**src/rtl/shift_add_mult_ctrl_pkg.sv**
```systemverilog
// Shared definitions for the shift-and-add multiplier controller.
// DATA_WIDTH_DEF must track the datapath width define.
package shift_add_mult_ctrl_pkg;
  localparam int DATA_WIDTH_DEF = 8;

  typedef enum logic [2:0] {
    S_IDLE   = 3'd0,
    S_LOAD_B = 3'd1,
    S_LOAD_A = 3'd2,
    S_CALC   = 3'd3,
    S_OUT_LO = 3'd4,
    S_OUT_HI = 3'd5,
    S_DONE   = 3'd6
  } state_t;
endpackage

```
**src/rtl/shift_add_mult_ctrl_iter_cnt.sv**
```systemverilog
// Iteration counter: sync clear, count enable, terminal-count flag at LAST.
module mult_iter_cnt #(
  parameter int CNT_W = 4,
  parameter int LAST  = 7
) (
  input  logic i_clk,
  input  logic i_rst_n,
  input  logic i_clr,
  input  logic i_en,
  output logic o_tc
);
  logic [CNT_W-1:0] cnt;

  always_ff @(posedge i_clk or negedge i_rst_n) begin
    if (!i_rst_n)   cnt <= '0;
    else if (i_clr) cnt <= '0;
    else if (i_en)  cnt <= cnt + 1'b1;
  end

  assign o_tc = (cnt == CNT_W'(LAST));
endmodule

```
**src/rtl/shift_add_mult_ctrl.sv**
```systemverilog
// Sequencer for the 8-bit shift-and-add multiplier datapath: operand load,
// DATA_WIDTH add/shift iterations, then two-byte product handshake.
module shift_add_mult_ctrl
  import shift_add_mult_ctrl_pkg::*;
#(
  parameter  int DATA_WIDTH = DATA_WIDTH_DEF,
  localparam int CNT_W      = $clog2(DATA_WIDTH + 1)
) (
  input  logic i_clk,
  input  logic i_rst_n,
  input  logic i_start,
  input  logic i_abort,
  input  logic i_data_valid,
  output logic o_data_ready,
  input  logic A_out,
  output logic load_B,
  output logic load_A,
  output logic load_ACC,
  output logic clr_ACC_reg,
  output logic sel_SUM,
  output logic shift_A_reg,
  output logic Lsb_out,
  output logic Msb_out,
  output logic o_out_valid,
  input  logic i_out_ready,
  output logic o_busy,
  output logic o_done
);
  state_t state;
  logic   b_hs, a_hs, calc_en, cnt_tc;

  // Abort masks every datapath strobe so nothing is written in that cycle.
  assign b_hs    = (state == S_LOAD_B) && i_data_valid && !i_abort;
  assign a_hs    = (state == S_LOAD_A) && i_data_valid && !i_abort;
  assign calc_en = (state == S_CALC) && !i_abort;

  assign o_data_ready = (state == S_LOAD_B) || (state == S_LOAD_A);
  assign load_B       = b_hs;
  assign load_A       = a_hs;
  assign clr_ACC_reg  = a_hs;
  assign load_ACC     = calc_en;
  assign shift_A_reg  = calc_en;
  assign sel_SUM      = calc_en && A_out;
  assign Lsb_out      = (state == S_OUT_LO);
  assign Msb_out      = (state == S_OUT_HI);
  assign o_out_valid  = Lsb_out || Msb_out;
  assign o_busy       = (state != S_IDLE);
  assign o_done       = (state == S_DONE);

  mult_iter_cnt #(.CNT_W(CNT_W), .LAST(DATA_WIDTH - 1)) u_iter_cnt (
    .i_clk   (i_clk),
    .i_rst_n (i_rst_n),
    .i_clr   (a_hs || i_abort),
    .i_en    (calc_en),
    .o_tc    (cnt_tc)
  );

  always_ff @(posedge i_clk or negedge i_rst_n) begin
    if (!i_rst_n) begin
      state <= S_IDLE;
    end else if (i_abort) begin
      state <= S_IDLE;
    end else begin
      case (state)
        S_IDLE:   if (i_start)      state <= S_LOAD_B;
        S_LOAD_B: if (i_data_valid) state <= S_LOAD_A;
        S_LOAD_A: if (i_data_valid) state <= S_CALC;
        S_CALC:   if (cnt_tc)       state <= S_OUT_LO;
        S_OUT_LO: if (i_out_ready)  state <= S_OUT_HI;
        S_OUT_HI: if (i_out_ready)  state <= S_DONE;
        S_DONE:                     state <= S_IDLE;
        default:                    state <= S_IDLE;
      endcase
    end
  end
endmodule

```
**config.mk**
```make
export PLATFORM = asap7
export DESIGN_NAME = shift_add_mult_ctrl
export DESIGN_NICKNAME = d
export VERILOG_FILES = /design/src/rtl/shift_add_mult_ctrl_pkg.sv /design/src/rtl/shift_add_mult_ctrl_iter_cnt.sv /design/src/rtl/shift_add_mult_ctrl.sv
export SDC_FILE = /design/constraint.sdc
export NUM_CORES = 1
export LEC_CHECK = 0
export ABC_AREA = 1
export ABC_CLOCK_PERIOD_IN_PS = 280
export BUFFER_PORTS_ARGS = -buffer_cell BUFx2_ASAP7_75t_R
export CORE_MARGIN = 2
export CORE_UTILIZATION = 30
export CORNER = TC
export DETAILED_ROUTE_END_ITERATION = 12
export GPL_TIMING_DRIVEN = 0
export PLACE_DENSITY = 0.57
export SETUP_SLACK_MARGIN = 30.0
export SYNTH_ARGS = -nofsm -noshare
export SYNTH_HDL_FRONTEND = slang
export SYNTH_SLANG_ARGS = --single-unit
```
**constraint.sdc**
```tcl
# times in ps, capacitances in fF
create_clock -name i_clk -period 280 [get_ports i_clk]
set_input_delay 84 -clock i_clk [delete_from_list [all_inputs] [get_ports i_clk]]
set_output_delay 84 -clock i_clk [all_outputs]
set_load 1 [all_outputs]
```
* Word level (Yosys, flattened, before mapping)
Cells that the tools add are included.
** Word-level totals
- Register bits :: 7
- Latch bits :: 0
- Bits in writable memories :: 0
- Memory bits (read-only) :: 0
- Input port bits :: 7
- Output and inout port bits :: 12
- Memories :: 0
** Cells by class
- Add/sub/neg operators :: 1
- Multipliers :: 0
- Divide/modulo/power cells :: 0
- $lt $le $gt $ge :: 0
- Equality and inequality tests :: 13
- Shift-type cells :: 0
- Mux-type cells :: 10
- Bitwise operators :: 0
- Reduce and logical (&&, ||, !) cells :: 14
** Operators by type and width (number)
- 3-bit 2-to-1 mux :: 7
- 3-bit case mux with 6 select lines :: 1
- 3-bit != test, second input constant :: 4
- 3-bit equality test, second input constant :: 3
- 4-bit 2-to-1 mux :: 2
- 3-bit by 2-bit equality test with 1-bit output, second input constant :: 2
- 1-bit logical AND :: 6
- 3-bit by 2-bit != test with 1-bit output, second input constant :: 2
- 6-bit AND reduction :: 1
- 4-bit by 1-bit adder with 4-bit output, second input constant :: 1
- 4-bit by 3-bit equality test with 1-bit output, second input constant :: 1
- 3-bit by 1-bit equality test with 1-bit output, second input constant :: 1
- 3-bit zero test :: 1
- 1-bit logical OR :: 3
- 3-bit nonzero test :: 1
- 2-bit nonzero test :: 1
- 1-bit zero test :: 1

* Depth between registers and ports, before layout
Gate-level depths: netlist (run 1).
- Depth after elaboration :: 5
- Depth in mapped cells :: 8

* By module
From an unflattened synthesis (run 1), not the netlist that was laid out.
** Unflattened totals
- Cells, all modules :: 89
- Area, all modules :: 10.687 um^2
** By module, submodules not included
- shift_add_mult_ctrl :: instances 1, cells an instance 64, area each 7.159 um^2, seq. area each 1.137 um^2
- mult_iter_cnt :: instances 1, cells an instance 25, area each 3.528 um^2, seq. area each 1.516 um^2

* Worst setup path after synthesis (run 1)
Ideal clock, no wire load.
- Kind :: register to output
- From :: register state[2]
- To :: output load_A
- Arrival time :: 178.4 ps
- Required time :: 196.0 ps
- Setup slack :: 17.6 ps
- Stages on the path, launching flop included :: 7
- Path buffers :: 2
- Path through :: DFFASRHQNx1 -> BUFx12f -> INVx6 -> NOR2x2 -> NAND2x1 -> NOR2x1 -> BUFx2
** On the way
- Longest elaborated chain between the ends :: 3
** RTL lines
- from (decl) :: line shift_add_mult_ctrl.sv:29 : state_t state;
- from (signal assigned) :: line shift_add_mult_ctrl.sv:60 : state <= S_IDLE;
- from (signal assigned) :: line shift_add_mult_ctrl.sv:62 : state <= S_IDLE;
- from (signal assigned) :: line shift_add_mult_ctrl.sv:65 : S_IDLE: if (i_start) state <= S_LOAD_B;
- 3-bit by 2-bit equality test with 1-bit output :: line shift_add_mult_ctrl.sv:34 : assign a_hs = (state == S_LOAD_A) && i_data_valid && !i_abort;
- 1-bit logical AND (2 in a row) :: line shift_add_mult_ctrl.sv:34
- to (decl) :: line shift_add_mult_ctrl.sv:17 : output logic load_A,
Every way passes these cells.

* Worst setup path in the final report (run 1)
Ends and elaborated chain as after synthesis.

==> results of run 1 <==
==> stage by stage <==
stage          utilization [%]  total power [uW]
3_5_place_dp              42.2               143
3_3_place_gp              42.2               143
5_1_grt                   50.9               216
6_report                  50.9               208
4_1_cts                   48.2               192
2_1_floorplan                -               123
==> cell type report <==
cell class	count	area (um2)	area share (%)
Buffer	5	0.758	4.81
Clock buffer	4	0.292	1.85
Inverter	14	0.904	5.74
Multi-Input combinational cell	56	6.27	39.8
Sequential cell	7	2.65	16.9
Tap cell	40	1.17	7.41
Tie cell	7	0.306	1.94
Timing Repair Buffer	36	3.40	21.6
==> cell usage after synthesis <==
library cell | instances | area (um2)
AND2x2 | 2 | 0.175
AND3x1 | 1 | 0.0875
AO21x1 | 3 | 0.262
AOI21x1 | 4 | 0.467
BUFx12f | 1 | 0.262
BUFx2 | 2 | 0.146
BUFx6f | 2 | 0.292
DFFASRHQNx1 | 7 | 2.65
INVx1 | 9 | 0.394
INVx2 | 2 | 0.117
INVx4 | 1 | 0.0875
INVx5 | 1 | 0.102
INVx6 | 1 | 0.117
NAND2x1 | 10 | 0.875
NAND2x2 | 6 | 0.875
NAND3x1 | 4 | 0.642
NOR2x1 | 16 | 1.40
NOR2x2 | 1 | 0.146
OA21x2 | 1 | 0.102
OAI21x1 | 5 | 0.583
OR2x2 | 1 | 0.0875
OR4x1 | 1 | 0.102
TIEHIx1 | 1 | 0.0437
XOR2x2 | 1 | 0.160
==> flip-flops by register name (all words and copies together), names as in the netlist <==
name            count
u_iter_cnt.cnt      4
state               3
==> worst max-delay path, stage by stage (launching register included) <==
cell	delay (ps)
DFFASRHQNx1	60
BUFx12	31
INVx8	8
NOR2x2	15
NAND2x2	16
NOR2x1	13
BUFx3	21
BUFx6f	16
==> power by group <==
group	internal (uW)	switching, uW
clock network	14.3	10.2
registers	26.2	2.44
logic	75.8	78.9
total	116	91.5
==> cell families (layout without fill, tap and decap cells) <==
| kind of cell | count (synthesis) | in the layout | synth area share [%] |
|---|---|---|---|
| buffers and inverters | 19 | 59 | 14.9 |
| other | 1 | 7 | 0.430 |
| flip-flops | 7 | 7 | 26.1 |
| XOR/XNOR | 1 | 1 | 1.58 |
| AND/OR/NAND/NOR | 42 | 42 | 43.1 |
| AO/OA/AOI/OAI | 13 | 13 | 13.9 |
==> metal layers <==
layer | vias up | part of all wire, % | global-route usage [%]
M1 | 332 | - | -
M2 | 432 | 40 | 5.54
M3 | 29 | 50 | 5.52
M4 | 11 | 5.0 | 0.866
M5 | 0 | 4.6 | 1.43
M6 | 0 | 0 | 0
M7 | - | 0 | 0
==> how the worst max path moves through the flow <==
stage	depth (start not counted)	to	slack [ps]	from
6_report	7	load_A	-21	state[2]
5_1_grt	7	load_A	-28	state[2]
4_1_cts	7	load_A	-25	state[2]
3_5_place_dp	6	load_A	-13	i_abort
3_3_place_gp	6	shift_A_reg	-12	i_abort
2_1_floorplan	6	load_A	26	state[2]
==> repair_timing <==
action	in CTS	in global routing
setup endpoints to repair	12	17
gates cloned	0	0
gates resized for setup	20	6
setup buffers	12	6
pin swaps	5	13
==> impl_metrics.json, run 1 <==
{
  "status": "finished with violations",
  "violations": "negative setup slack",
  "setup_viol": 10,
  "fp.coreArea_um2": 30.9,
  "fillers": 188,
  "grt_max_degree": 8,
  "ir_drop_mv": 7.79,
  "drv_slew": 0,
  "clock_latency_ps": 36,
  "critPathKind": "reg -> out",
  "cellPowerDensity_mw_per_mm2": 13200,
  "leakage_uw": 0.0160,
  "timing.hold.ws_ps": 41.3,
  "yosys_warnings": 1,
  "cts_buffers": 3,
  "synthToLayoutAreaGrowth_pct": 54.7,
  "path_max_fanout": 4,
  "r2r_setup_slack_ps": 6,
  "clock.fmax_ghz": 3.32,
  "yosysSeqAreaShare_pct": 26.1,
  "cap_violations": 0,
  "fin_ws_ps": -21.3,
  "clk_pin_slew_ps": 14,
  "relSlewSlack_pct": 83.6,
  "drc": 0,
  "insertedDiodeCount": 0,
  "reg2reg_from": "state[2]",
  "io_pins": 19,
  "synth.distinct_cells": 24,
  "grt_pass1_vias": 755,
  "wl_per_cell_um": 1.30,
  "drt_iter0_markers": 9,
  "wl_m4_um": 11,
  "syn-cell-area_um2": 10.2,
  "die_x_um": 9.82,
  "fin_area_um2": 15.7,
  "synth_area_per_cell_um2": 0.123,
  "m3WireLength_um": 109,
  "firstDrtPassIters": 2,
  "cp-start-kind": "register",
  "synth-seq-cells": 7,
  "overflow": 0,
  "final_hold_viol_count": 0,
  "vias": 804,
  "preCtsSetupSlack_ps": -12.9,
  "htreeDepth": 1,
  "grt_pass1_wl_um": 340,
  "postRouteAntennaNets": 0,
  "finalSetupTns_ps": -143,
  "layout_min_cycle_time_ps": 301,
  "critical_path_arrival_ps": 217,
  "gp_congestion": 0.480,
  "cts_max_path_buffers": 2,
  "m2_length_um": 87,
  "routed_wl_um": 219,
  "io_buffer_count": 18,
  "rows": 20,
  "grt_usage_pct": 2.74,
  "reg2regPathDepth": 11,
  "stdcell_count": 169,
  "hp-class": "in -> async",
  "critical_path_required_ps": 196,
  "die_h_um": 9.82,
  "root_buffer": "BUFx2",
  "dp_cells": 147,
  "syn_inst": 83,
  "place_area_um2": 13.0,
  "cts_tree": "built",
  "skew_ps": 1.69,
  "initial_core_util_pct": 32.9,
  "min_period_over_period_pct": 108,
  "hold_buffers": 0,
  "routed_via_density": 4.76,
  "worst_slew_pin_slew_ps": 52.6,
  "final_cell_mix": "BUFx3, NOR2x1, BUFx2",
  "die_area_um2": 96.5,
  "reg2reg_to": "state[1]",
  "dp_hpwl_um": 173,
  "end_kind": "primary output",
  "drive_above_1_share_pct": 51.2,
  "mostFrequentLayoutCell": "BUFx3",
  "cts.sinks": 7,
  "nets": 137,
  "rsz0062_at_grt": "true"
}
(Power assumes the default switching activity.)
==> run 2: changes to the inputs <==
SETUP_SLACK_MARGIN = default   (was 30.0)
==> run 2 against run 1 <==
Sequential share of layout area is 0.43 points higher. Largest power group unchanged. Power down 2.4%. The run still ends with negative setup slack unresolved. Maximum frequency decreased by 1.1%. Hold slack worse by 0.50 ps. Core utilization down 1.3 points. Clock skew grew 0.31 ps. Clock power is 3% higher. Non-clock buffer count shrank 2. Sequential cell count unchanged. Register-to-register slack improved by 16 ps. First-iteration DRC count up 33%.
==> impl_metrics.json, run 2 (synthesized netlist as in run 1, its figures left out) <==
{
  "report.power.total_uw": 203,
  "io_buffer_count": 18,
  "reg.largest.list": "u_iter_cnt.cnt x4, state x3",
  "synthToLayoutAreaGrowth_pct": 50.9,
  "cts_tree": "built",
  "clock.fmax_ghz": 3.28,
  "clock_latency_ps": 37,
  "setup_viol": 11,
  "worst_path_max_delay_cell": "DFFASRHQNx1",
  "cp-start-kind": "register",
  "cap_violations": 0,
  "routed_wl_um": 212,
  "gp_congestion": 0.472,
  "leakage_uw": 0.0152,
  "drt_iter0_markers": 12,
  "insertedDiodeCount": 0,
  "worst_slew_pin_slew_ps": 50.5,
  "fin_ws_ps": -24.7,
  "routed_via_density": 4.67,
  "root_buffer": "BUFx2",
  "largest_register_ffs": 4,
  "io_pins": 19,
  "path_max_fanout": 3,
  "die_x_um": 9.82,
  "firstDrtPassIters": 2,
  "final_cell_mix": "BUFx3, NOR2x1, BUFx2",
  "reg2reg_from": "state[2]",
  "cp_cell_sequence": "BUFx12, INVx8, NOR2x2, NAND2x2, NOR2x1, BUFx3, BUFx6f",
  "die_area_um2": 96.5,
  "p_sw_share_pct": 44.5,
  "pwr-share-comb_pct": 73.3,
  "grt_pass1_vias": 764,
  "wl_m4_um": 14,
  "htreeDepth": 1,
  "clk_pin_slew_ps": 15,
  "wl_per_cell_um": 1.27,
  "vias": 780,
  "mostFrequentLayoutCell": "BUFx3",
  "m3WireLength_um": 116,
  "slowest_delay_ps": 61,
  "cts.sinks": 7,
  "fin_util_pct": 49.7,
  "p_seq_share_pct": 14.2,
  "critical_path_arrival_ps": 221,
  "overflow": 0,
  "dp_hpwl_um": 166,
  "regMostFlops": "u_iter_cnt.cnt",
  "status": "finished with violations",
  "grt_max_degree": 8,
  "rows": 20,
  "skew_ps": 2.00,
  "layout_min_cycle_time_ps": 305,
  "hold_buffers": 0,
  "hp-class": "in -> async",
  "min_period_over_period_pct": 109,
  "cts_buffers": 3,
  "drv_slew": 0,
  "critical_path_required_ps": 196,
  "crit_family": "buffers and inverters",
  "r2r_setup_slack_ps": 22,
  "grt_pass1_wl_um": 356,
  "m2_length_um": 73,
  "preCtsSetupSlack_ps": -18.4,
  "rsz0062_at_grt": "true",
  "drc": 0,
  "critPathKind": "reg -> out",
  "ir_drop_mv": 5.06,
  "grt_usage_pct": 2.87,
  "critPathLaunch": "state[2]",
  "die_h_um": 9.82,
  "fp.coreArea_um2": 30.9,
  "violations": "negative setup slack",
  "finalSetupTns_ps": -139,
  "p_int_uw": 113,
  "p_clk_share_pct": 12.5,
  "drive_above_1_share_pct": 50.4,
  "cp_num_buf_inv": 4,
  "relSlewSlack_pct": 84.2,
  "power_switching_uw": 90.3,
  "initial_core_util_pct": 32.9,
  "cellPowerDensity_mw_per_mm2": 13200,
  "cts_max_path_buffers": 2,
  "final_hold_viol_count": 0,
  "postRouteAntennaNets": 0,
  "end_kind": "primary output",
  "nets": 135
}
[run 2: changes by cell type in the layout (fill, tap and decap cells not counted), sizes merged]
| cell | previous run | this run |
|---|---|---|
| BUF | 45 | 43 |
[run 2: what timing repair did]
item,CTS,global route
cloned,0,0
pin swaps,4,2
setup buffers,11,5
resized for setup,23,4
endpoints found under the setup margin,7,12
[run 2: path summary, 6_finish.rpt]
| path | endpoint | cells past startpoint |
|---|---|---|
| setup / recovery | load_A | 7 |
| hold reg to reg | u_iter_cnt.cnt[1] | 2 |
| min in group i_clk | u_iter_cnt.cnt[1] | 2 |
| hold / removal | state[2] | 1 |
| setup reg to reg | state[0] | 10 |
| max in group asynchronous | u_iter_cnt.cnt[3] | 1 |
[run 2: routing by layer]
layer,global-route usage (%),share of wire (%),vias to the layer above
M7,0,0,-
M6,0,0,0
M5,0.797,3.8,0
M4,1.61,6.6,17
M3,6.24,55,32
M2,5.28,34,402
M1,-,-,329
[run 2: final cells by class]
type                    count  area (um2)
plain buffers               5       0.758
clock buffers               4       0.292
fillers                   162        15.6
inverters                  14       0.919
multi-input cells          56        6.21
flip-flops and latches      7        2.65
well taps                  40        1.17
tie cells                   7       0.306
repair buffers             34        3.05
[run 2: power groups by stage]
stage / sequential (uW) / clock (uW) / combinational, uW
after floorplan: 29.5 / 0 / 92.3
after global placement: 29.6 / 0 / 112
after detailed placement: 29.7 / 0 / 112
after CTS: 28.9 / 25.9 / 134
after global routing: 29.0 / 27.2 / 155
final: 28.8 / 25.3 / 149
[run 2: through the flow]
step,std cells,cell area [um2],hold slack (ps)
finish,167,15.4,40.8
CTS,162,14.7,41.2
detailed placement,147,12.9,74.8
global route,167,15.4,40.3
global placement,147,12.9,73.7
floorplan,89,10.4,62.8
==> run 3: changes to the inputs <==
ABC_AREA = 0   (was 1)
BUFFER_PORTS_ARGS = -buffer_cell BUFx3_ASAP7_75t_R   (was -buffer_cell BUFx2_ASAP7_75t_R)
PLACE_DENSITY = 0.59   (was 0.57)
==> run 3 against run 2 <==
Critical endpoint is now sel_SUM. Via count down 13%. Non-clock buffer count fell by 10. Synthesized cell count is 28% lower. Synthesized area shrank 26%. The flow still finishes with violations (negative setup slack). Final cell count shrank 23%. Sequential cell count stayed put.
==> impl_metrics.json, run 3 <==
{
  "initial_core_util_pct": 33.4,
  "cts_buffers": 3,
  "synthTopCellsByArea": "DFFASRHQNx1, AND3x1, AND2x2",
  "violations": "negative setup slack",
  "clk_pin_slew_ps": 14,
  "postRouteAntennaNets": 0,
  "cp-start-kind": "register",
  "clock_latency_ps": 37,
  "final_hold_viol_count": 0,
  "rows": 17,
  "setup_viol": 11,
  "critical_path_required_ps": 196,
  "final_cell_mix": "BUFx3, AND3x1, DFFASRHQNx1, TIEHIx1, BUFx2",
  "fin_area_um2": 11.5,
  "io_buffer_count": 18,
  "drt_iter0_markers": 19,
  "reg.largest.list": "u_iter_cnt.cnt x4, state x3",
  "drc": 0,
  "critical_path_arrival_ps": 234,
  "place_area_um2": 10.4,
  "routed_wl_um": 183,
  "synth_area_per_cell_um2": 0.125,
  "firstDrtPassIters": 2,
  "yosysTopAreaCellShare_pct": 35.3,
  "dp_hpwl_um": 142,
  "leakage_uw": 0.0107,
  "hp-class": "in -> async",
  "end_kind": "primary output",
  "fin_ws_ps": -37.7,
  "routed_via_density": 5.27,
  "regMostFlops": "u_iter_cnt.cnt",
  "die_h_um": 9.01,
  "ys_dominant_reg_cell": "DFFASRHQNx1",
  "yosysSeqAreaShare_pct": 35.3,
  "fp.coreArea_um2": 22.6,
  "report.power.total_uw": 145,
  "relSlewSlack_pct": 85.4,
  "finalSetupTns_ps": -219,
  "synthToLayoutAreaGrowth_pct": 52.5,
  "cap_violations": 0,
  "p_sw_share_pct": 37.2,
  "hold_buffers": 0,
  "mostFrequentLayoutCell": "BUFx3",
  "vias": 680,
  "largest_register_ffs": 4,
  "power_switching_uw": 53.9,
  "cellPowerDensity_mw_per_mm2": 12600,
  "nets": 103,
  "path_max_fanout": 4,
  "grt_pass1_wl_um": 298,
  "rsz0062_at_grt": "true",
  "yosys_warnings": 1,
  "layout_min_cycle_time_ps": 318,
  "htreeDepth": 1,
  "p_int_uw": 90.9,
  "overflow": 0,
  "synthTopCellsByCount": "AND3x1, DFFASRHQNx1, INVx1, AND2x2",
  "die_x_um": 9.01,
  "grt_usage_pct": 2.92,
  "root_buffer": "BUFx2",
  "worst_slew_pin_slew_ps": 46.9,
  "die_area_um2": 81.1,
  "cts_max_path_buffers": 2,
  "synth-seq-cells": 7,
  "wl_per_cell_um": 1.42,
  "clock.fmax_ghz": 3.15,
  "grt_max_degree": 11,
  "fillers": 135,
  "min_period_over_period_pct": 113,
  "p_seq_share_pct": 20.1,
  "insertedDiodeCount": 0,
  "synth_top_area_cell": "DFFASRHQNx1",
  "skew_ps": 1.86,
  "cts.sinks": 7,
  "p_clk_share_pct": 17.0,
  "syn-cell-area_um2": 7.52,
  "cts_tree": "built",
  "io_pins": 19,
  "synth.distinct_cells": 25,
  "syn_inst": 60,
  "pwr-share-comb_pct": 62.9,
  "gp_congestion": 0.478,
  "status": "finished with violations",
  "drive_above_1_share_pct": 54.7,
  "critPathKind": "reg -> out",
  "drv_slew": 0,
  "ir_drop_mv": 3.45,
  "post-synth-top-count-cell": "AND3x1",
  "grt_pass1_vias": 668,
  "async_flop_share_pct": 100
}
[run 3: layer usage]
metal / global-route usage [%] / part of all wire (%) / wire, um
M2: 5.46 / 33 / 60
M3: 5.96 / 51 / 94
M4: 2.15 / 12 / 22
M5: 0.675 / 3.3 / 6
M6: 0 / 0 / 0
M7: 0 / 0 / 0
[run 3: final cells by class]
type / count / area, um2 / share of cell area [%]
Clock buffer: 4 / 0.292 / 2.54
Multi-Input combinational cell: 40 / 4.18 / 36.5
Sequential cell: 7 / 2.65 / 23.1
Timing Repair Buffer: 25 / 2.25 / 19.6
Buffer: 4 / 0.379 / 3.30
Tap cell: 34 / 0.991 / 8.64
Tie cell: 7 / 0.306 / 2.67
Inverter: 8 / 0.423 / 3.68
[run 3: repair_timing]
item,CTS,global route
setup buffers,6,1
pin swaps,3,1
gates resized for setup,6,0
setup endpoints to repair,11,11
[run 3: stage by stage]
stage / hold slack (ps) / util (%) / cells / setup slack (ps)
detailed placement: 75.9 / 45.9 / 118 / -18.3
global route: 37.6 / 50.9 / 129 / -44.1
floorplan: 62.8 / - / 66 / 10.1
finish: 37.7 / 50.9 / 129 / -37.7
CTS: 37.6 / 50.5 / 128 / -42.0
global placement: 74.3 / 45.9 / 118 / -17.2
[run 3: power by group through the flow]
stage	registers [uW]	clock network (uW)	logic [uW]
final	29.1	24.7	91.1
after global routing	29.5	25.6	94.9
after detailed placement	30.7	0	77.1
after CTS	29.1	25.1	89.3
after global placement	30.7	0	77.5
after floorplan	29.6	0	57.3
[run 3: cells by family after synthesis]
group	share of synthesized area, %
AND/OR/NAND/NOR	33.1
buffers and inverters	10.1
XOR/XNOR	4.26
other	0.581
AO/OA/AOI/OAI	16.7
flip-flops	35.3
[run 3: worst paths after layout]
kind / from / endpoint / slack, ps / depth (start not counted)
setup / recovery: state[1] / sel_SUM / -38 / 5
hold / removal: i_rst_n / state[0] / 38 / 1
setup reg to reg: state[1] / state[0] / 32 / 6
hold reg to reg: u_iter_cnt.cnt[3] / u_iter_cnt.cnt[3] / 75 / 2
max in group asynchronous: i_rst_n / state[2] / 227 / 1
min in group i_clk: i_abort / state[1] / 74 / 3
[run 3: worst max-delay path, cell delays in order (launching register included)]
cell	delay, ps
DFFASRHQNx1	73
BUFx3	29
OR4x2	44
INVx2	14
AND2x2	20
BUFx3	16
